[config.mk]
export PLATFORM = asap7
export DESIGN_NAME = dpram_initiator
export DESIGN_NICKNAME = d
export VERILOG_FILES = /design/src/rtl/dpram_initiator.sv
export SDC_FILE = /design/constraint.sdc
export NUM_CORES = 1
export LEC_CHECK = 0
export BUFFER_PORTS_ARGS = -buffer_cell BUFx2_ASAP7_75t_R
export CAP_MARGIN = 40
export CORE_MARGIN = 1
export CORE_UTILIZATION = 29
export CORNER = WC
export CTS_BUF_LIST = BUFx4_ASAP7_75t_R BUFx8_ASAP7_75t_R BUFx16f_ASAP7_75t_R
export CTS_CLUSTER_DIAMETER = 10
export DETAILED_ROUTE_END_ITERATION = 8
export HOLD_SLACK_MARGIN = 12.0
export PLACE_DENSITY_LB_ADDON = 0.08
export SLEW_MARGIN = 0
export SYNTH_ARGS = -nofsm -noshare
export SYNTH_HDL_FRONTEND = slang
export SYNTH_SLANG_ARGS = --single-unit
[constraint.sdc]
# times in ps, capacitances in fF
create_clock -name clk -period 630 [get_ports clk]
set_clock_uncertainty 15 [all_clocks]
set_input_delay 31.5 -clock clk [delete_from_list [all_inputs] [get_ports clk]]
set_output_delay 31.5 -clock clk [all_outputs]
set_load 0.5 [all_outputs]
[src/rtl/dpram_initiator.sv]
// dpram_initiator: writes seed+i over a wrapping address window, reads it back and checks
// each word RD_LATENCY cycles after its rd_cs cycle. Define DPRAM_INITIATOR_ECC_CNT_EN to build the ECC event counters.
module dpram_initiator #(
    parameter int ADDR_WIDTH = 8,
    parameter int DATA_WIDTH = 8,
    parameter int RD_LATENCY = 2
) (
    input  logic                  clk,
    input  logic                  rst,
    input  logic                  start,
    input  logic [ADDR_WIDTH-1:0] base_addr,
    input  logic [ADDR_WIDTH:0]   num_words,
    input  logic [DATA_WIDTH-1:0] seed,
    output logic                  wr_cs,
    output logic [ADDR_WIDTH-1:0] wr_addr,
    output logic [DATA_WIDTH-1:0] wr_data,
    output logic                  rd_cs,
    output logic [ADDR_WIDTH-1:0] rd_addr,
    input  logic [DATA_WIDTH-1:0] rd_data,
    input  logic                  ecccorr,
    input  logic                  eccderr,
    output logic                  busy,
    output logic                  done,
    output logic [15:0]           err_cnt,
    output logic [15:0]           ecccorr_cnt,
    output logic [15:0]           eccderr_cnt,
    output logic                  first_err_vld,
    output logic [ADDR_WIDTH-1:0] first_err_addr,
    output logic [2:0]            dbg_state
);

    // Handshake: start is a single-cycle request honoured only in IDLE (ignored while busy);
    // busy covers the whole run and done pulses once in its final cycle.
    typedef enum logic [2:0] {S_IDLE, S_WRITE, S_READ, S_DRAIN, S_DONE} state_t;

    state_t                  state_q;
    logic [ADDR_WIDTH-1:0]   base_q;
    logic [DATA_WIDTH-1:0]   seed_q;
    logic [ADDR_WIDTH:0]     n_q;
    logic [ADDR_WIDTH:0]     idx_q;
    logic                    wr_cs_q;
    logic [ADDR_WIDTH-1:0]   wr_addr_q;
    logic [DATA_WIDTH-1:0]   wr_data_q;
    logic                    rd_cs_q;
    logic [ADDR_WIDTH-1:0]   rd_addr_q;
    logic [DATA_WIDTH-1:0]   rd_exp_q;
    logic                    busy_q;
    logic                    done_q;
    logic [15:0]             err_cnt_q, err_cnt_d;
    logic                    first_err_vld_q;
    logic [ADDR_WIDTH-1:0]   first_err_addr_q;

    logic [RD_LATENCY-1:0]   pipe_vld_q;
    logic [ADDR_WIDTH-1:0]   pipe_addr_q [RD_LATENCY];
    logic [DATA_WIDTH-1:0]   pipe_exp_q  [RD_LATENCY];

    logic                    start_acc;
    logic                    chk_vld;
    logic                    chk_miss;
    logic [RD_LATENCY-1:0]   upstream;
    logic                    drain_empty;

    assign start_acc = (state_q == S_IDLE) && start;

    // The last pipeline stage is compared on this edge, so only earlier stages keep DRAIN waiting.
    always_comb begin
        chk_vld   = pipe_vld_q[RD_LATENCY-1];
        chk_miss  = chk_vld && (rd_data !== pipe_exp_q[RD_LATENCY-1]);
        err_cnt_d = err_cnt_q;
        if (chk_miss && (err_cnt_q != 16'hFFFF)) begin
            err_cnt_d = err_cnt_q + 16'd1;
        end
        upstream = pipe_vld_q;
        upstream[RD_LATENCY-1] = 1'b0;
        drain_empty = (upstream == '0);
    end

    always_ff @(posedge clk) begin
        if (rst) begin
            state_q          <= S_IDLE;
            base_q           <= '0;
            seed_q           <= '0;
            n_q              <= '0;
            idx_q            <= '0;
            wr_cs_q          <= 1'b0;
            wr_addr_q        <= '0;
            wr_data_q        <= '0;
            rd_cs_q          <= 1'b0;
            rd_addr_q        <= '0;
            rd_exp_q         <= '0;
            busy_q           <= 1'b0;
            done_q           <= 1'b0;
            err_cnt_q        <= '0;
            first_err_vld_q  <= 1'b0;
            first_err_addr_q <= '0;
            pipe_vld_q       <= '0;
            for (int i = 0; i < RD_LATENCY; i++) begin
                pipe_addr_q[i] <= '0;
                pipe_exp_q[i]  <= '0;
            end
        end else begin
            pipe_vld_q[0]  <= rd_cs_q;
            pipe_addr_q[0] <= rd_addr_q;
            pipe_exp_q[0]  <= rd_exp_q;
            for (int i = RD_LATENCY-1; i > 0; i--) begin
                pipe_vld_q[i]  <= pipe_vld_q[i-1];
                pipe_addr_q[i] <= pipe_addr_q[i-1];
                pipe_exp_q[i]  <= pipe_exp_q[i-1];
            end

            err_cnt_q <= err_cnt_d;
            if (chk_miss && !first_err_vld_q) begin
                first_err_vld_q  <= 1'b1;
                first_err_addr_q <= pipe_addr_q[RD_LATENCY-1];
            end
            done_q <= 1'b0;

            case (state_q)
                S_IDLE: begin
                    if (start) begin
                        base_q          <= base_addr;
                        seed_q          <= seed;
                        n_q             <= num_words;
                        busy_q          <= 1'b1;
                        err_cnt_q       <= '0;
                        first_err_vld_q <= 1'b0;
                        if (num_words == '0) begin
                            state_q <= S_DONE;
                        end else begin
                            state_q   <= S_WRITE;
                            wr_cs_q   <= 1'b1;
                            wr_addr_q <= base_addr;
                            wr_data_q <= seed;
                            idx_q     <= (ADDR_WIDTH+1)'(1);
                        end
                    end
                end
                S_WRITE: begin
                    if (idx_q == n_q) begin
                        state_q   <= S_READ;
                        wr_cs_q   <= 1'b0;
                        rd_cs_q   <= 1'b1;
                        rd_addr_q <= base_q;
                        rd_exp_q  <= seed_q;
                        idx_q     <= (ADDR_WIDTH+1)'(1);
                    end else begin
                        wr_addr_q <= wr_addr_q + ADDR_WIDTH'(1);
                        wr_data_q <= wr_data_q + DATA_WIDTH'(1);
                        idx_q     <= idx_q + (ADDR_WIDTH+1)'(1);
                    end
                end
                S_READ: begin
                    if (idx_q == n_q) begin
                        state_q <= S_DRAIN;
                        rd_cs_q <= 1'b0;
                    end else begin
                        rd_addr_q <= rd_addr_q + ADDR_WIDTH'(1);
                        rd_exp_q  <= rd_exp_q + DATA_WIDTH'(1);
                        idx_q     <= idx_q + (ADDR_WIDTH+1)'(1);
                    end
                end
                S_DRAIN: begin
                    if (drain_empty) begin
                        state_q <= S_DONE;
                        done_q  <= 1'b1;
                    end
                end
                S_DONE: begin
                    // An empty run arrives here with done still low and spends one cycle raising it.
                    if (done_q) begin
                        state_q <= S_IDLE;
                        busy_q  <= 1'b0;
                    end else begin
                        done_q <= 1'b1;
                    end
                end
                default: state_q <= S_IDLE;
            endcase
        end
    end

`ifdef DPRAM_INITIATOR_ECC_CNT_EN
    logic [15:0] ecccorr_cnt_q;
    logic [15:0] eccderr_cnt_q;

    always_ff @(posedge clk) begin
        if (rst || start_acc) begin
            ecccorr_cnt_q <= '0;
            eccderr_cnt_q <= '0;
        end else if (chk_vld) begin
            if ((ecccorr === 1'b1) && (ecccorr_cnt_q != 16'hFFFF)) begin
                ecccorr_cnt_q <= ecccorr_cnt_q + 16'd1;
            end
            if ((eccderr === 1'b1) && (eccderr_cnt_q != 16'hFFFF)) begin
                eccderr_cnt_q <= eccderr_cnt_q + 16'd1;
            end
        end
    end

    assign ecccorr_cnt = ecccorr_cnt_q;
    assign eccderr_cnt = eccderr_cnt_q;
`else
    logic unused_ecc;
    assign unused_ecc  = ecccorr ^ eccderr;
    assign ecccorr_cnt = '0;
    assign eccderr_cnt = '0;
`endif

    assign wr_cs          = wr_cs_q;
    assign wr_addr        = wr_addr_q;
    assign wr_data        = wr_data_q;
    assign rd_cs          = rd_cs_q;
    assign rd_addr        = rd_addr_q;
    assign busy           = busy_q;
    assign done           = done_q;
    assign err_cnt        = err_cnt_q;
    assign first_err_vld  = first_err_vld_q;
    assign first_err_addr = first_err_addr_q;
    assign dbg_state      = state_q;

endmodule
[asap7_excerpts/config.mk]
# From asap7/config.mk (excerpt)
# A value set with ?= is a default, which the design's own settings replace.
export DONT_USE_CELLS          = *x1p*_ASAP7* *xp*_ASAP7*
export DONT_USE_CELLS          += SDF* ICG*
export IO_PLACER_H             ?= M4
export IO_PLACER_V             ?= M5
export MIN_ROUTING_LAYER       ?= M2
export MIN_CLK_ROUTING_LAYER   ?= M4
export MAX_ROUTING_LAYER       ?= M7
[asap7_excerpts/tech.lef]
# From asap7/lef/asap7_tech_1x_201209.lef (excerpt)
LAYER M1
  TYPE ROUTING ;
  DIRECTION VERTICAL ;
  PITCH 0.036 ;
  WIDTH 0.018 ;
END M1
LAYER M2
  TYPE ROUTING ;
  DIRECTION HORIZONTAL ;
  WIDTH 0.018 ;
  PITCH 0.045 0.036 ;
END M2
LAYER M3
  TYPE ROUTING ;
  DIRECTION VERTICAL ;
  PITCH 0.036 ;
  WIDTH 0.018 ;
END M3
LAYER M4
  TYPE ROUTING ;
  DIRECTION HORIZONTAL ;
  PITCH 0.048 ;
  WIDTH 0.024 ;
END M4
LAYER M5
  TYPE ROUTING ;
  DIRECTION VERTICAL ;
  PITCH 0.048 ;
  WIDTH 0.024 ;
END M5
LAYER M6
  TYPE ROUTING ;
  DIRECTION HORIZONTAL ;
  PITCH 0.064 ;
  WIDTH 0.032 ;
END M6
LAYER M7
  TYPE ROUTING ;
  DIRECTION VERTICAL ;
  PITCH 0.064 ;
  WIDTH 0.032 ;
  TYPE ROUTING ;
  DIRECTION VERTICAL ;
END M7
# From asap7/lef/asap7sc7p5t_28_R_1x_220121a.lef (excerpt)
SITE asap7sc7p5t
  CLASS CORE ;
  SIZE 0.054 BY 0.270 ;
END asap7sc7p5t
[asap7_excerpts/setRC.tcl]
# From asap7/setRC.tcl (excerpt)
# kohm/um and fF/um, for estimates until the routed wires are extracted.
set_layer_rc -layer M2 -resistance 4.62311E-02 -capacitance 1.84542E-01
set_layer_rc -layer M3 -resistance 3.63251E-02 -capacitance 1.53955E-01
set_layer_rc -layer M4 -resistance 2.03083E-02 -capacitance 1.89434E-01
set_layer_rc -layer M5 -resistance 1.93005E-02 -capacitance 1.71593E-01
set_layer_rc -layer M6 -resistance 1.18619E-02 -capacitance 1.76146E-01
set_layer_rc -layer M7 -resistance 1.25311E-02 -capacitance 1.47030E-01
set_wire_rc -signal -resistance 3.23151E-02 -capacitance 1.73323E-01
set_wire_rc -clock -resistance 5.13971E-02 -capacitance 1.44549E-01
[asap7_excerpts/cells.lib]
/* Excerpt of the cell library that the flow read, with its values unchanged. It holds, for a
   selection of cell families, the type with the most total area after synthesis of run 1. Some
   cells of the worst setup path after synthesis of run 1 are included. Some of that path's arcs
   have their delay table, in full. Of an arc's conditions, only those that set its delay on the
   path are kept. Units and nominal conditions, the same in each file, are given once. Everything
   else is left out. */
/* asap7/lib/NLDM/asap7sc7p5t_AO_RVT_SS_nldm_211120.lib.gz */
library (asap7sc7p5t_AO_RVT_SS_nldm_211120) {
  delay_model : table_lookup;
  capacitive_load_unit (1,ff);
  leakage_power_unit : "1pW";
  time_unit : "1ps";
  voltage_unit : "1V";
  nom_temperature : 100;
  nom_voltage : 0.63;
  operating_conditions (PVT_0P63V_100C) {
    process : 1;
    temperature : 100;
    voltage : 0.63;
  }
  lu_table_template (delay_template_7x7_x1) {
    variable_1 : input_net_transition;
    variable_2 : total_output_net_capacitance;
  }
  cell (AO32x1_ASAP7_75t_R) {
    area : 0.11664;
    pin (Y) {
      direction : output;
      function : "(A1 * A2 * A3) + (B1 * B2)";
      timing () {
        related_pin : "A2";
        timing_sense : positive_unate;
        timing_type : combinational;
        when : "(A1 * A3 * B1 * !B2)";
        cell_fall (delay_template_7x7_x1) {
          index_1 ("5, 10, 20, 40, 80, 160, 320");
          index_2 ("0.72, 1.44, 2.88, 5.76, 11.52, 23.04, 46.08");
          values ( \
            "41.8006, 47.0483, 55.658, 70.8119, 99.2564, 155.191, 266.732", \
            "43.2386, 48.4851, 57.1221, 72.2628, 100.717, 156.662, 268.142", \
            "45.7238, 50.9727, 59.6455, 74.7935, 103.249, 159.201, 270.685", \
            "50.6026, 55.8392, 64.5135, 79.6802, 108.129, 164.089, 275.574", \
            "59.4623, 64.8919, 73.6724, 88.9261, 117.401, 173.128, 284.937", \
            "72.3703, 78.1328, 87.3687, 102.96, 131.582, 187.598, 299.077", \
            "90.577, 96.8854, 106.79, 123.065, 152.171, 208.424, 320.248" \
          );
        }
      }
    }
    pin (A1) {
      direction : input;
      capacitance : 0.466978;
      rise_capacitance : 0.464106;
      fall_capacitance : 0.466978;
    }
    pin (A2) {
      direction : input;
      capacitance : 0.382854;
      rise_capacitance : 0.382854;
      fall_capacitance : 0.380172;
    }
    pin (A3) {
      direction : input;
      capacitance : 0.431154;
      rise_capacitance : 0.431154;
      fall_capacitance : 0.427334;
    }
    pin (B1) {
      direction : input;
      capacitance : 0.415392;
      rise_capacitance : 0.415392;
      fall_capacitance : 0.415157;
    }
    pin (B2) {
      direction : input;
      capacitance : 0.373094;
      rise_capacitance : 0.373094;
      fall_capacitance : 0.368904;
    }
  }
}
/* asap7/lib/NLDM/asap7sc7p5t_INVBUF_RVT_SS_nldm_220122.lib.gz */
library (asap7sc7p5t_INVBUF_RVT_SS_nldm_211120) {
  cell (BUFx2_ASAP7_75t_R) {
    area : 0.0729;
    leakage_power () {
      value : 1885.9;
    }
    pin (Y) {
      direction : output;
      function : "A";
    }
    pin (A) {
      direction : input;
      capacitance : 0.5065;
      rise_capacitance : 0.5065;
      fall_capacitance : 0.506375;
    }
  }
}
/* asap7/lib/NLDM/asap7sc7p5t_OA_RVT_SS_nldm_211120.lib.gz */
library (asap7sc7p5t_OA_RVT_SS_nldm_211120) {
  lu_table_template (delay_template_7x7_x1) {
    variable_1 : input_net_transition;
    variable_2 : total_output_net_capacitance;
  }
  cell (OA211x2_ASAP7_75t_R) {
    area : 0.11664;
    leakage_power () {
      value : 2244.72;
    }
    pin (Y) {
      direction : output;
      function : "(A1 * B * C) + (A2 * B * C)";
    }
    pin (A1) {
      direction : input;
      capacitance : 0.452518;
      rise_capacitance : 0.450054;
      fall_capacitance : 0.452518;
    }
    pin (A2) {
      direction : input;
      capacitance : 0.481403;
      rise_capacitance : 0.481403;
      fall_capacitance : 0.480953;
    }
    pin (B) {
      direction : input;
      capacitance : 0.364942;
      rise_capacitance : 0.364942;
      fall_capacitance : 0.359935;
    }
    pin (C) {
      direction : input;
      capacitance : 0.375156;
      rise_capacitance : 0.375156;
      fall_capacitance : 0.368269;
    }
  }
  cell (OA21x2_ASAP7_75t_R) {
    area : 0.10206;
    pin (Y) {
      direction : output;
      function : "(A1 * B) + (A2 * B)";
      timing () {
        related_pin : "A1";
        timing_sense : positive_unate;
        timing_type : combinational;
        cell_fall (delay_template_7x7_x1) {
          index_1 ("5, 10, 20, 40, 80, 160, 320");
          index_2 ("1.44, 2.88, 5.76, 11.52, 23.04, 46.08, 92.16");
          values ( \
            "36.3496, 41.6444, 50.326, 65.4204, 93.859, 149.856, 261.464", \
            "37.5927, 42.8843, 51.5694, 66.707, 95.1537, 151.156, 262.763", \
            "39.8877, 45.1951, 53.8744, 69.0198, 97.4958, 153.471, 265.095", \
            "44.634, 49.9064, 58.593, 73.675, 102.134, 158.12, 269.721", \
            "52.34, 57.9114, 66.7817, 82.0701, 110.547, 166.51, 277.919", \
            "63.6196, 69.3167, 78.7831, 94.3901, 123.102, 179.091, 290.639", \
            "78.4419, 84.8605, 94.8235, 111.069, 140.155, 196.44, 308.087" \
          );
        }
      }
    }
    pin (A1) {
      direction : input;
      capacitance : 0.513005;
      rise_capacitance : 0.508331;
      fall_capacitance : 0.513005;
    }
    pin (A2) {
      direction : input;
      capacitance : 0.542924;
      rise_capacitance : 0.542924;
      fall_capacitance : 0.542145;
    }
    pin (B) {
      direction : input;
      capacitance : 0.531608;
      rise_capacitance : 0.531608;
      fall_capacitance : 0.525547;
    }
  }
}
/* asap7/lib/NLDM/asap7sc7p5t_SEQ_RVT_SS_nldm_220123.lib */
library (asap7sc7p5t_SEQ_RVT_SS_nldm_220123) {
  lu_table_template (delay_template_7x7) {
    variable_1 : input_net_transition;
    variable_2 : total_output_net_capacitance;
  }
  cell (DFFHQNx1_ASAP7_75t_R) {
    area : 0.2916;
    leakage_power () {
      value : 3148.24;
    }
    pin (QN) {
      direction : output;
      function : "IQN";
      timing () {
        related_pin : "CLK";
        timing_sense : non_unate;
        timing_type : rising_edge;
        cell_fall (delay_template_7x7) {
          index_1 ("5, 10, 20, 40, 80, 160, 320");
          index_2 ("0.72, 1.44, 2.88, 5.76, 11.52, 23.04, 46.08");
          values ( \
            "68.9433, 77.2515, 90.3294, 109.369, 140.568, 197.644, 309.42", \
            "70.7562, 79.0601, 92.1511, 111.196, 142.39, 199.458, 311.233", \
            "74.375, 82.6789, 95.7604, 114.813, 145.952, 203.077, 314.854", \
            "81.2066, 89.5065, 102.591, 121.647, 152.842, 209.916, 321.694", \
            "91.8459, 100.137, 113.216, 132.27, 163.476, 220.554, 332.333", \
            "106.723, 115.02, 128.135, 147.19, 178.431, 235.508, 347.295", \
            "127.73, 135.986, 149.019, 168.13, 199.333, 256.593, 368.331" \
          );
        }
      }
    }
    pin (CLK) {
      direction : input;
      capacitance : 0.446638;
      rise_capacitance : 0.446567;
      fall_capacitance : 0.446638;
    }
    pin (D) {
      direction : input;
      capacitance : 0.524726;
      rise_capacitance : 0.524726;
      fall_capacitance : 0.518657;
    }
    ff (IQN,IQNN) {
      clocked_on : "CLK";
      next_state : "!D";
    }
  }
}
/* asap7/lib/NLDM/asap7sc7p5t_SIMPLE_RVT_SS_nldm_211120.lib.gz */
library (asap7sc7p5t_SIMPLE_RVT_SS_nldm_211120) {
  cell (NAND2x1_ASAP7_75t_R) {
    area : 0.08748;
    leakage_power () {
      value : 1019.9;
    }
    pin (Y) {
      direction : output;
      function : "(!A) + (!B)";
    }
    pin (A) {
      direction : input;
      capacitance : 0.924899;
      rise_capacitance : 0.924899;
      fall_capacitance : 0.89242;
    }
    pin (B) {
      direction : input;
      capacitance : 0.924444;
      rise_capacitance : 0.924352;
      fall_capacitance : 0.924444;
    }
  }
  cell (NOR2x1_ASAP7_75t_R) {
    area : 0.08748;
    leakage_power () {
      value : 1352.53;
    }
    pin (Y) {
      direction : output;
      function : "(!A * !B)";
    }
    pin (A) {
      direction : input;
      capacitance : 0.940205;
      rise_capacitance : 0.913092;
      fall_capacitance : 0.940205;
    }
    pin (B) {
      direction : input;
      capacitance : 0.955654;
      rise_capacitance : 0.955654;
      fall_capacitance : 0.953931;
    }
  }
}
== Word-level counts from Yosys, hierarchy flattened ==
Memories as Yosys holds them, arrays and structs flattened. A register that Yosys moved wholly into a read port is not among the register bits.
Index checks and enable logic that the tools add are counted.
Widths: inputs -> output; s select.

* Flip-flop bits (word level): 92
* Memory bits (writable): 32
* Input port bits: 38
* Output and inout bits: 88
* Word-level logic and storage cells: 112
* Memories kept: 2

* $add $sub $neg: 6
* Equal/unequal tests: 15
* Multiplexer cells: 51
* Bitwise operators: 4
* Reduce and logical (&&, ||, !) cells: 18

{| class="wikitable"
|+ Memories
! memory !! words !! width !! read ports !! clocked after memory_dff !! wr ports !! RTL line !! text
|-
| pipe_addr_q || 2 || 8 || 2 || 1 || 2 || 54 || <nowiki>logic [ADDR_WIDTH-1:0] pipe_addr_q [RD_LATENCY];</nowiki>
|-
| pipe_exp_q || 2 || 8 || 2 || 0 || 2 || 55 || <nowiki>logic [DATA_WIDTH-1:0] pipe_exp_q [RD_LATENCY];</nowiki>
|}

{| class="wikitable"
|+ Operators by type and width
! operator !! count
|-
| $mux 8 || 14
|-
| $pmux 8 s2 || 4
|-
| $mux 16 || 3
|-
| $mux 9 || 4
|-
| $add 8x1->8 const B || 4
|-
| $pmux 9 s3 || 1
|-
| $mux 3 || 6
|-
| $add 16x1->16 const B || 1
|-
| $ne 16x16->1 const B || 1
|-
| $ne 2x2->1 const B || 8
|-
| $pmux 3 s5 || 1
|-
| $mux 1 || 14
|-
| $reduce_and 4->1 || 3
|-
| $add 9x1->9 const B || 1
|-
| $eq 9x9->1 || 1
|-
| $logic_not 9->1 || 1
|-
| $reduce_and 3->1 || 3
|-
| $nex 8x8->1 || 1
|-
| $pmux 1 s2 || 4
|-
| $eq 3x2->1 const B || 2
|-
| $reduce_bool 2->1 || 3
|-
| $reduce_and 5->1 || 1
|-
| $or 1x1->1 || 4
|-
| $eq 3x1->1 const B || 1
|-
| 6 further kinds || 8
|}

== Depth between registers and ports, before layout ==
Gate-level depths: netlist of run 1.
An unclocked memory read counts as a cell.

* Depth in word-level cells: 7
* Mapped depth: 8
* Mapped depth without buffers: 6

== Worst setup path before layout of run 1 ==
No wires, ideal clock.

* Path type: register -> register
* Start: register idx_q[1]
* End: register wr_addr_q[1] (netlist: wr_addr[1])
* Setup time: 8.2 ps
* Arrival: 456.5 ps
* Data required time: 606.8 ps
* Setup slack: 150.3 ps
* Stages on the path, launching flop included: 9
* Path buffers: 3
* Clock period less this slack: 479.7 ps
* Path through: DFFHQNx1 > XOR2x1 > OR4x1 > OR3x1 > BUFx6f > OA21x2 > BUFx6f > AO32x1 > BUFx3

* Cells in the longest elaborated chain, start to end: 3

{| class="wikitable"
|+ Ends and longest elaborated chain
! element !! RTL line !! text
|-
| start: declaration || 40 || <nowiki>logic [ADDR_WIDTH:0] idx_q;</nowiki>
|-
| start signal: assignment || 134 || <nowiki>idx_q <= (ADDR_WIDTH+1)'(1);</nowiki>
|-
| start signal: assignment || 145 || <nowiki>idx_q <= (ADDR_WIDTH+1)'(1);</nowiki>
|-
| start signal: assignment || 149 || <nowiki>idx_q <= idx_q + (ADDR_WIDTH+1)'(1);</nowiki>
|-
| $eq 9x9->1 || 139 || <nowiki>if (idx_q == n_q) begin</nowiki>
|-
| $ne 2x2->1 (no line) || - ||
|-
| $reduce_and 4->1 (no line) || - ||
|-
| end signal: assignment || 132 || <nowiki>wr_addr_q <= base_addr;</nowiki>
|-
| end signal: assignment || 147 || <nowiki>wr_addr_q <= wr_addr_q + ADDR_WIDTH'(1);</nowiki>
|-
| end: declaration || 42 || <nowiki>logic [ADDR_WIDTH-1:0] wr_addr_q;</nowiki>
|}

Every way passes these cells.
A chain may end at the register's enable or synchronous reset.

== Final worst setup path of run 1 ==
* Start: register state_q[0] (netlist: dbg_state[0])
* End: register wr_data_q[3] (netlist: wr_data[3])

* Cells in the longest elaborated chain, start to end: 3
* Elaborated cells on any way between the ends: 8
* Those cells by class: 4 x eq/ne; 1 x mux; 3 x reduce/logical

{| class="wikitable"
|+ Ends and longest elaborated chain
! element !! RTL line !! text
|-
| start: declaration || 36 || <nowiki>state_t state_q;</nowiki>
|-
| start signal: assignment || 80 || <nowiki>state_q <= S_IDLE;</nowiki>
|-
| start signal: assignment || 128 || <nowiki>state_q <= S_DONE;</nowiki>
|-
| start signal: assignment || 130 || <nowiki>state_q <= S_WRITE;</nowiki>
|-
| $eq 3x1->1 or $logic_not 3->1 (tied branches) || 118 || <nowiki>case (state_q)</nowiki>
|-
| $ne 2x2->1 (no line) or $reduce_bool 2->1 (tied branches) || - ||
|-
| $reduce_and 4->1 (no line) || - ||
|-
| end signal: assignment || 148 || <nowiki>wr_data_q <= wr_data_q + DATA_WIDTH'(1);</nowiki>
|-
| end: declaration || 43 || <nowiki>logic [DATA_WIDTH-1:0] wr_data_q;</nowiki>
|}

Several ways; a longest one is shown, not always the timed one.

== The excerpt's cells in the synthesized netlist of run 1 ==
{| class="wikitable"
|+ Cells by type
! cell type !! count !! total area (µm²)
|-
| DFFHQNx1 || 132 || 38.491
|-
| BUFx2 || 103 || 7.509
|-
| OA211x2 || 50 || 5.832
|-
| NOR2x1 || 58 || 5.074
|-
| NAND2x1 || 41 || 3.587
|-
| OA21x2 || 20 || 2.041
|-
| AO32x1 || 17 || 1.983
|-
| types not in the excerpt (33) || 322 || 30.399
|-
| all cells || 743 || 94.916
|}

== Slew, load and delay along the worst setup path after synthesis of run 1 ==
No wires, ideal clock.

* Path type: register -> register
* Launch clock arrival: 0.0 ps

{| class="wikitable"
|+ Arc by arc
! cell type !! pins !! transitions !! input transition (ps) !! load capacitance (fF) !! arc delay (ps) !! arrival at the output (ps)
|-
| DFFHQNx1 || CLK -> QN || rise -> fall || 0.0 || 3.53 || 92.8 || 92.8
|-
| XOR2x1 || B -> Y || fall -> fall || 61.0 || 0.51 || 48.5 || 141.3
|-
| OR4x1 || C -> Y || fall -> fall || 26.1 || 3.04 || 77.1 || 218.5
|-
| OR3x1 || A -> Y || fall -> fall || 45.7 || 1.12 || 53.2 || 271.7
|-
| BUFx6f || A -> Y || fall -> fall || 23.3 || 6.88 || 34.4 || 306.1
|-
| OA21x2 || A1 -> Y || fall -> fall || 19.0 || 3.05 || 45.5 || 351.5
|-
| BUFx6f || A -> Y || fall -> fall || 26.7 || 5.37 || 34.0 || 385.6
|-
| AO32x1 || A2 -> Y || fall -> fall || 16.6 || 0.59 || 43.9 || 429.5
|-
| BUFx3 || A -> Y || fall -> fall || 17.4 || 0.52 || 27.0 || 456.5
|}

* Arrival: 456.5 ps
* Data required time: 606.8 ps
* Setup slack: 150.3 ps

==> out/metrics.csv, run 1 <==
stage;metric;value;unit
setup_path;crit_chain;INVx2 -> NAND2x1 -> BUFx3 -> NOR2x1 -> AO22x1 -> BUFx2 -> AO32x1 -> BUFx2;
cts;cts_max_path_buffers;2;
drt;drtAntennaViolNets;0;
cts;clkTransAtPathRegs;22;ps
timing;slew_viol_final;0;
die;die_x;20.09;microns
die;die_area;403.6;sq um
cts;cts_tree;done;
yosys;ys_types;40;
grt;grt_usage;6.562;%
timing;worstMarginPinSlew;191.5;ps
cells_and_area;diodes;0;
yosys;synth.avg_cell_area;0.1277;sq um
run_status;status;complete, no violations;
die;initial_utilization;29.53;%
setup_path;worstSetupStartpoint;dbg_state[0];
yosys;async_flop_share;0;%
die;coreArea;321.4;sq um
placement;dp.cells;887;
setup_path;criticalPathCategory;reg -> reg;
cts;postCtsHoldBufs;151;
cells_and_area;syn_to_final_growth;22.90;%
setup_path;worst_setup_path_start_kind;flop;
cells_and_area;final_area;116.7;sq um
setup_path;r2r_cells;8;
die;ios;126;
placement;gp_congestion;0.5215;
setup_path;worstPathArrival;701;ps
cts;cts_made_buffers;17;
drt;viasPerCell;6.320;
hold_path;hold_class;in -> reg;
die;die_h;20.09;microns
power_and_ir_drop;leakagePower;1462;nW
die;rows;66;
cts;cts_num_sinks;132;
timing;setup_tns;0;ps
setup_path;crit_end;wr_data[3];
drt;wl_per_cell;2.023;microns
cells_and_area;fin_nets;963;
placement;port_buffers;91;
yosys;synth_area;94.92;sq um
grt;grt_pass1_vias;6475;
setup_path;required;762;ps
yosys;yosys_warnings;1;
drt;drc;0;
setup_path;slowest_stage;DFFHQNx1;
power_and_ir_drop;power.density;7022;mW/mm^2
yosys;synth-seq-cells;132;
setup_path;cp-end-kind;flop;
cts;cts-resized-gates;0;
cts;cts_setup_buffers;0;
drt;route.vias.total;6762;
timing;period_needed;568.8;ps
yosys;syn_inst;743;
cells_and_area;fin_cells;1070;
setup_path;rr_startpoint;dbg_state[0];
power_and_ir_drop;total_power;0.8191;mW
drt;wirelength;2165;microns
yosys;ys.flop_type;DFFHQNx1;
grt;grt_max_degree;52;
grt;grt.overflow.total;0;
cts;clock_latency;159;ps
setup_path;cpPeakStageDelay;119;ps
grt;grt_pass1_wl;3353;microns
setup_path;ff2ff_setup_slack;61;ps
flow_run;max_cap_violations;0;
timing;fin_crit_sh;90.28;%
cts;root_buffer;BUFx4;
setup_path;cp_common_cell;BUFx2;
cells_and_area;nFillCells;1639;
cells_and_area;drive_above_1_share;44.99;%
timing;hold_viol;0;
timing;max_slew_margin;40.15;%
drt;dr.pass1.iters;4;
drt;drtIter0Drc;97;
timing;setup_viol;0;
timing;fmax;1758;MHz
cts;cts_max_level;4;
placement;dp_hpwl;1504;microns
setup_path;crit_fanout;16;
power_and_ir_drop;vdd_drop_max;2.424;mV
timing;rsz0062_at_grt;false;
setup_path;reg2reg_to;wr_data[3];
yosys;yosysSeqAreaShare;40.55;%
placement;dpl-instance-area;98.21;sq um
==> layout by cell type, fill, tap and decap left out, types with 4 or more instances in the layout <==
cell / count
INVx2: 4
OA211x2: 50
AO21x1: 40
AOI211x1: 4
INVx3: 4
AOI21x1: 10
OR2x2: 15
OAI21x1: 25
OR3x1: 30
BUFx2: 251
OA21x2: 20
OR4x1: 16
DFFHQNx1: 132
AND4x1: 5
AND3x1: 21
TIELOx1: 32
XOR2x2: 14
BUFx16f: 17
NAND2x1: 41
AO22x1: 4
AO32x1: 17
INVx1: 70
AND2x2: 14
NOR2x1: 58
XNOR2x2: 8
==> kinds of logic (layout without fill, tap and decap cells) <==
| group | after synthesis | in the layout | share of synthesized area [%] |
|---|---|---|---|
| AO/OA/AOI/OAI | 180 | 180 | 21.47 |
| XOR/XNOR | 23 | 23 | 3.902 |
| buffers and inverters | 196 | 360 | 13.53 |
| flip-flops | 132 | 132 | 40.55 |
| other | 1 | 32 | 0.04608 |
| AND/OR/NAND/NOR | 211 | 211 | 20.49 |
==> registers in the layout, summed over array words and instances, names as in the netlist <==
name,count
err_cnt,16
pipe_addr_q,16
pipe_exp_q,16
idx_q,9
n_q,9
base_q,8
first_err_addr,8
rd_addr,8
rd_exp_q,8
seed_q,8
wr_addr,8
wr_data,8
dbg_state,3
pipe_vld_q,2
busy,1
done,1
first_err_vld,1
rd_cs,1
wr_cs,1
==> worst max-delay path: cells and delay by family (launching register included) <==
family / cells / cell delay (ps)
flip-flops: 1 / 119
buffers and inverters: 4 / 198
AND/OR/NAND/NOR: 2 / 129
AO/OA/AOI/OAI: 2 / 90
==> area by class of cell <==
class	count	area [sq um]	area share, %
Clock inverter	12	1.531	1.312
Timing Repair Buffer	255	18.71	16.04
Clock buffer	20	5.905	5.062
Sequential cell	132	38.49	33.00
Tie cell	32	1.400	1.200
Multi-Input combinational cell	414	43.54	37.32
Tap cell	132	3.849	3.300
Inverter	73	3.237	2.775
==> worst min path at each step <==
stage | start | end | slack, ps | depth (start not counted)
after floorplan | rst | pipe_exp_q[0][7] | 11 | 1
after global placement | rst | pipe_exp_q[0][3] | 55 | 2
after detailed placement | rst | pipe_exp_q[0][3] | 54 | 2
after CTS | seed[2] | seed_q[2] | 13 | 7
after global routing | seed[2] | seed_q[2] | 16 | 7
final | seed[2] | seed_q[2] | 15 | 7
==> metal layers <==
| metal | share of wire [%] | global-route usage [%] | vias up | wire, microns |
|---|---|---|---|---|
| M1 | - | - | 2774 | - |
| M2 | 45 | 15.40 | 3661 | 970 |
| M3 | 46 | 12.58 | 266 | 999 |
| M4 | 6.1 | 2.148 | 61 | 133 |
| M5 | 2.9 | 1.950 | 0 | 62 |
| M6 | 0 | 0 | 0 | 0 |
| M7 | 0 | 0 | - | 0 |
==> synthesized netlist by cell type (14+ instances only) <==
cell type  instances  share of area, %
OA21x2            20               2.2
INVx1             71               3.3
NOR2x1            58               5.3
OR2x2             15               1.4
AND3x1            21               1.9
XOR2x2            14               2.4
OR4x1             16               1.7
AND2x2            14               1.3
AO21x1            40               3.7
OAI21x1           25               3.1
OR3x1             30               2.8
OA211x2           50               6.1
DFFHQNx1         132                41
AO32x1            17               2.1
NAND2x1           41               3.8
BUFx2            103               7.9
==> through the flow <==
step	setup slack, ps	util, %	hold slack [ps]
6_report	61.24	36.30	15.25
3_3_place_gp	91.52	30.56	55.34
2_1_floorplan	150.3	-	11.36
5_1_grt	35.53	36.30	15.56
4_1_cts	60.82	36.30	13.05
3_5_place_dp	90.39	30.56	54.16
==> where the power goes <==
group | total, mW | internal, mW | switching, mW
registers | 0.284 | 0.253 | 0.0304
clock network | 0.269 | 0.171 | 0.0981
logic | 0.266 | 0.130 | 0.135
(Power assumes the default switching activity.)
==> run 2, diff against run 1 <==
- ABC_AREA: not set -> 1
- RECOVER_POWER: not set -> 50
==> run 2 against run 1 <==
  * The run now ends with max-slew violations unresolved
  * Synthesized cell count rose by 13%
  * Area after synthesis rose by 12%
  * Sequential share of layout area shrank 3.5 points
  * Power decreased by 7.9%
  * Final cell count is 13% higher
  * Die area rose by 11%
  * Largest power group is now clock
==> out/metrics.csv, run 2 <==
stage;metric;value;unit;change
timing;setup_viol;0;;unchanged
die;ios;126;;unchanged
cells_and_area;regArea;38.49;sq um;unchanged
yosys;synth-seq-cells;132;;unchanged
timing;worstMarginPinSlew;582.0;ps;was 191.5 ps
setup_path;worst_setup_path_start_kind;flop;;unchanged
timing;max_slew_margin;-81.87;%;was 40.15%
drt;drc;0;;unchanged
timing;fin_crit_sh;87.24;%;was 90.28%
run_status;status;finished with violations;;was complete, no violations
cts;clock_latency;160;ps;was 159 ps
die;die_area;448.0;sq um;was 403.6 sq um
setup_path;crit_fanout;16;;unchanged
drt;drtAntennaViolNets;0;;unchanged
timing;hold_viol;0;;unchanged
power_and_ir_drop;leakagePower;1553;nW;was 1462 nW
yosys;synth.avg_cell_area;0.1264;sq um;was 0.1277 sq um
cells_and_area;fin_cells;1208;;was 1070
drt;dr.pass1.iters;3;;was 4
die;coreArea;361.3;sq um;was 321.4 sq um
yosys;synthTopCellsByArea;DFFHQNx1 (36%), AOI21x1 (9.0%), NAND2x1 (8.0%);;was DFFHQNx1 (41%), BUFx2 (7.9%), OA211x2 (6.1%)
drt;routed.top_layer;M5;;unchanged
timing;period_needed;549.6;ps;was 568.8 ps
cts;root_buffer;BUFx4;;unchanged
drt;m4_length;117;microns;was 133 microns
flow_run;max_cap_violations;0;;unchanged
timing;finalWorstSetupSlack;80.40;ps;was 61.24 ps
yosys;ys_top_cells_by_count;DFFHQNx1 (132), NAND2x1 (97), NOR2x1 (90);;was DFFHQNx1 (132), BUFx2 (103), INVx1 (71)
placement;gp_congestion;0.5257;;was 0.5215
cts;cts_tree;done;;unchanged
cells_and_area;layout_common_cells;BUFx2 (238), DFFHQNx1 (132), NAND2x1 (97), INVx1 (94), NOR2x1 (90);;was BUFx2 (251), DFFHQNx1 (132), INVx1 (70), NOR2x1 (58), OA211x2 (50)
timing;slew_viol_final;64;;was 0
grt;grt.overflow.total;0;;unchanged
grt;grt_pass1_wl;3552;microns;was 3353 microns
timing;setup_tns;0;ps;unchanged
cells_and_area;drive_above_1_share;37.08;%;was 44.99%
placement;dpl-instance-area;113.6;sq um;was 98.21 sq um
yosys;yosys_warnings;1;;unchanged
die;initial_utilization;29.49;%;was 29.53%
yosys;ys.flop_type;DFFHQNx1;;unchanged
grt;grt_pass1_vias;6929;;was 6475
timing;rsz0062_at_grt;false;;unchanged
drt;wl_m2;1013;microns;was 970 microns
yosys;yosys.area.top_type;DFFHQNx1;;unchanged
cells_and_area;diodes;0;;unchanged
yosys;async_flop_share;0;%;unchanged
cells_and_area;syn_to_final_growth;22.44;%;was 22.90%
power_and_ir_drop;vdd_drop_max;2.247;mV;was 2.424 mV
setup_path;required;764;ps;was 762 ps
cts;clkTransAtPathRegs;22;ps;about the same
timing;fmax;1820;MHz;was 1758 MHz
cells_and_area;final_area;130.4;sq um;was 116.7 sq um
placement;port_buffers;91;;unchanged
yosys;yosysSeqAreaShare;36.13;%;was 40.55%
setup_path;ff2ff_setup_slack;80;ps;was 61 ps
drt;viasPerCell;5.868;;was 6.320
setup_path;cp-end-kind;flop;;unchanged
cts;cts_setup_buffers;0;;unchanged
drt;route.vias.total;7089;;was 6762
run_status;failed_checks;max-slew violations;;
placement;dp.cells;1040;;was 887
cts;cts_max_level;4;;unchanged
power_and_ir_drop;total_power;0.7547;mW;was 0.8191 mW
yosys;yosysMostFrequentCell;DFFHQNx1;;unchanged
cts;postCtsHoldBufs;136;;was 151
cts;cts_made_buffers;17;;unchanged
cells_and_area;multi_input_area;56.86;sq um;was 43.54 sq um
cells_and_area;nFillCells;1832;;was 1639
grt;grt_max_degree;64;;was 52
cts;cts_num_sinks;132;;unchanged
cells_and_area;final_common_cell;BUFx2;;unchanged
setup_path;cpPeakStageDelay;120;ps;was 119 ps
die;rows;70;;was 66
setup_path;criticalPathCategory;reg -> reg;;unchanged
setup_path;worstPathArrival;684;ps;was 701 ps
yosys;syn_inst;843;;was 743
power_and_ir_drop;power.density;5786;mW/mm^2;was 7022 mW/mm^2
drt;dr_wl_m3;1016;microns;was 999 microns
placement;dp_slack;102.2;ps;was 90.39 ps
grt;grt_usage;6.250;%;was 6.562%
yosys;yosysTopAreaCellShare;36.13;%;was 40.55%
yosys;ys_types;35;;was 40
drt;wirelength;2221;microns;was 2165 microns
cts;cts-resized-gates;0;;unchanged
cells_and_area;fin_nets;1093;;was 963
drt;wl_per_cell;1.839;microns;was 2.023 microns
setup_path;slowest_stage;DFFHQNx1;;unchanged
die;die_h;21.17;microns;was 20.09 microns
placement;dp_hpwl;1574;microns;was 1504 microns
setup_path;crit_chain;AND2x4 -> AND3x2 -> AOI21x1 -> NAND2x2 -> BUFx2 -> NOR2x2 -> NAND2x1 -> AOI21x1 -> BUFx2;;was INVx2 -> NAND2x1 -> BUFx3 -> NOR2x1 -> AO22x1 -> BUFx2 -> AO32x1 -> BUFx2
die;die_x;21.17;microns;was 20.09 microns
hold_path;hold_class;in -> reg;;unchanged
cts;cts_max_path_buffers;2;;unchanged
yosys;synth_area;106.5;sq um;was 94.92 sq um
drt;drtIter0Drc;87;;was 97
## run 2: changes by cell type after synthesis, moves of 17 or more
cell,previous run,this run
NOR2x1,58,90
NAND3x1,0,17
NAND2x1,41,97
BUFx2,103,68
OR3x1,30,6
OA211x2,50,13
AOI21x1,10,82
OAI21x1,25,49
AO32x1,17,0
## run 2: area by class of cell
cell class	instances	share of cell area [%]
clock buffer	23	4.929
multi-input combinational	529	43.59
tap	140	3.130
tie	32	1.073
timing repair buffer	241	13.59
inverter	102	3.588
sequential	132	29.51
clock inverter	9	0.5924
## run 2: through the flow
step,hold slack [ps],util [%]
finish,16.74,36.11
global route,17.74,36.11
CTS,12.08,36.17
detailed placement,57.08,31.43
global placement,57.22,31.43
floorplan,27.81,-
## run 2: path summary, 6_finish.rpt
kind | start | endpoint | cells after the start
worst max-delay path | dbg_state[1] | wr_data[3] | 9
worst min register to register | pipe_exp_q[0][1] | pipe_exp_q[0][9] | 1
worst min-delay path | rd_data[5] | err_cnt[14] | 9
worst max register to register | dbg_state[1] | wr_data[3] | 9
## run 2: kinds of logic (layout without fill, tap and decap cells)
logic type	count (synthesis)	in the layout	share of synthesized area, %
xor+xnor	45	45	6.774
compound gates	211	211	21.95
buf+inv	181	375	10.46
simple gates	273	273	24.65
other cells	1	32	0.04106
flops	132	132	36.13
## run 2: critical path: cells and delay by family (launching register included)
kind | cells | cell delay (ps)
AND/OR/NAND/NOR | 5 | 252
flip-flops | 1 | 120
buffers and inverters | 2 | 97
AO/OA/AOI/OAI | 2 | 46
## run 2: report_power, final
group	leakage (nW)	switching [mW]	internal [mW]	total [mW]
Clock	151	0.0950	0.181	0.276
Combinational	1060	0.121	0.101	0.223
Sequential	346	0.0202	0.235	0.255
## run 2: metal layers
metal	GRT usage, %	up-vias
M5	2.249	0
M3	11.79	198
M4	2.151	86
M1	-	3038
M2	14.45	3767
M6	0	0
M7	0	-
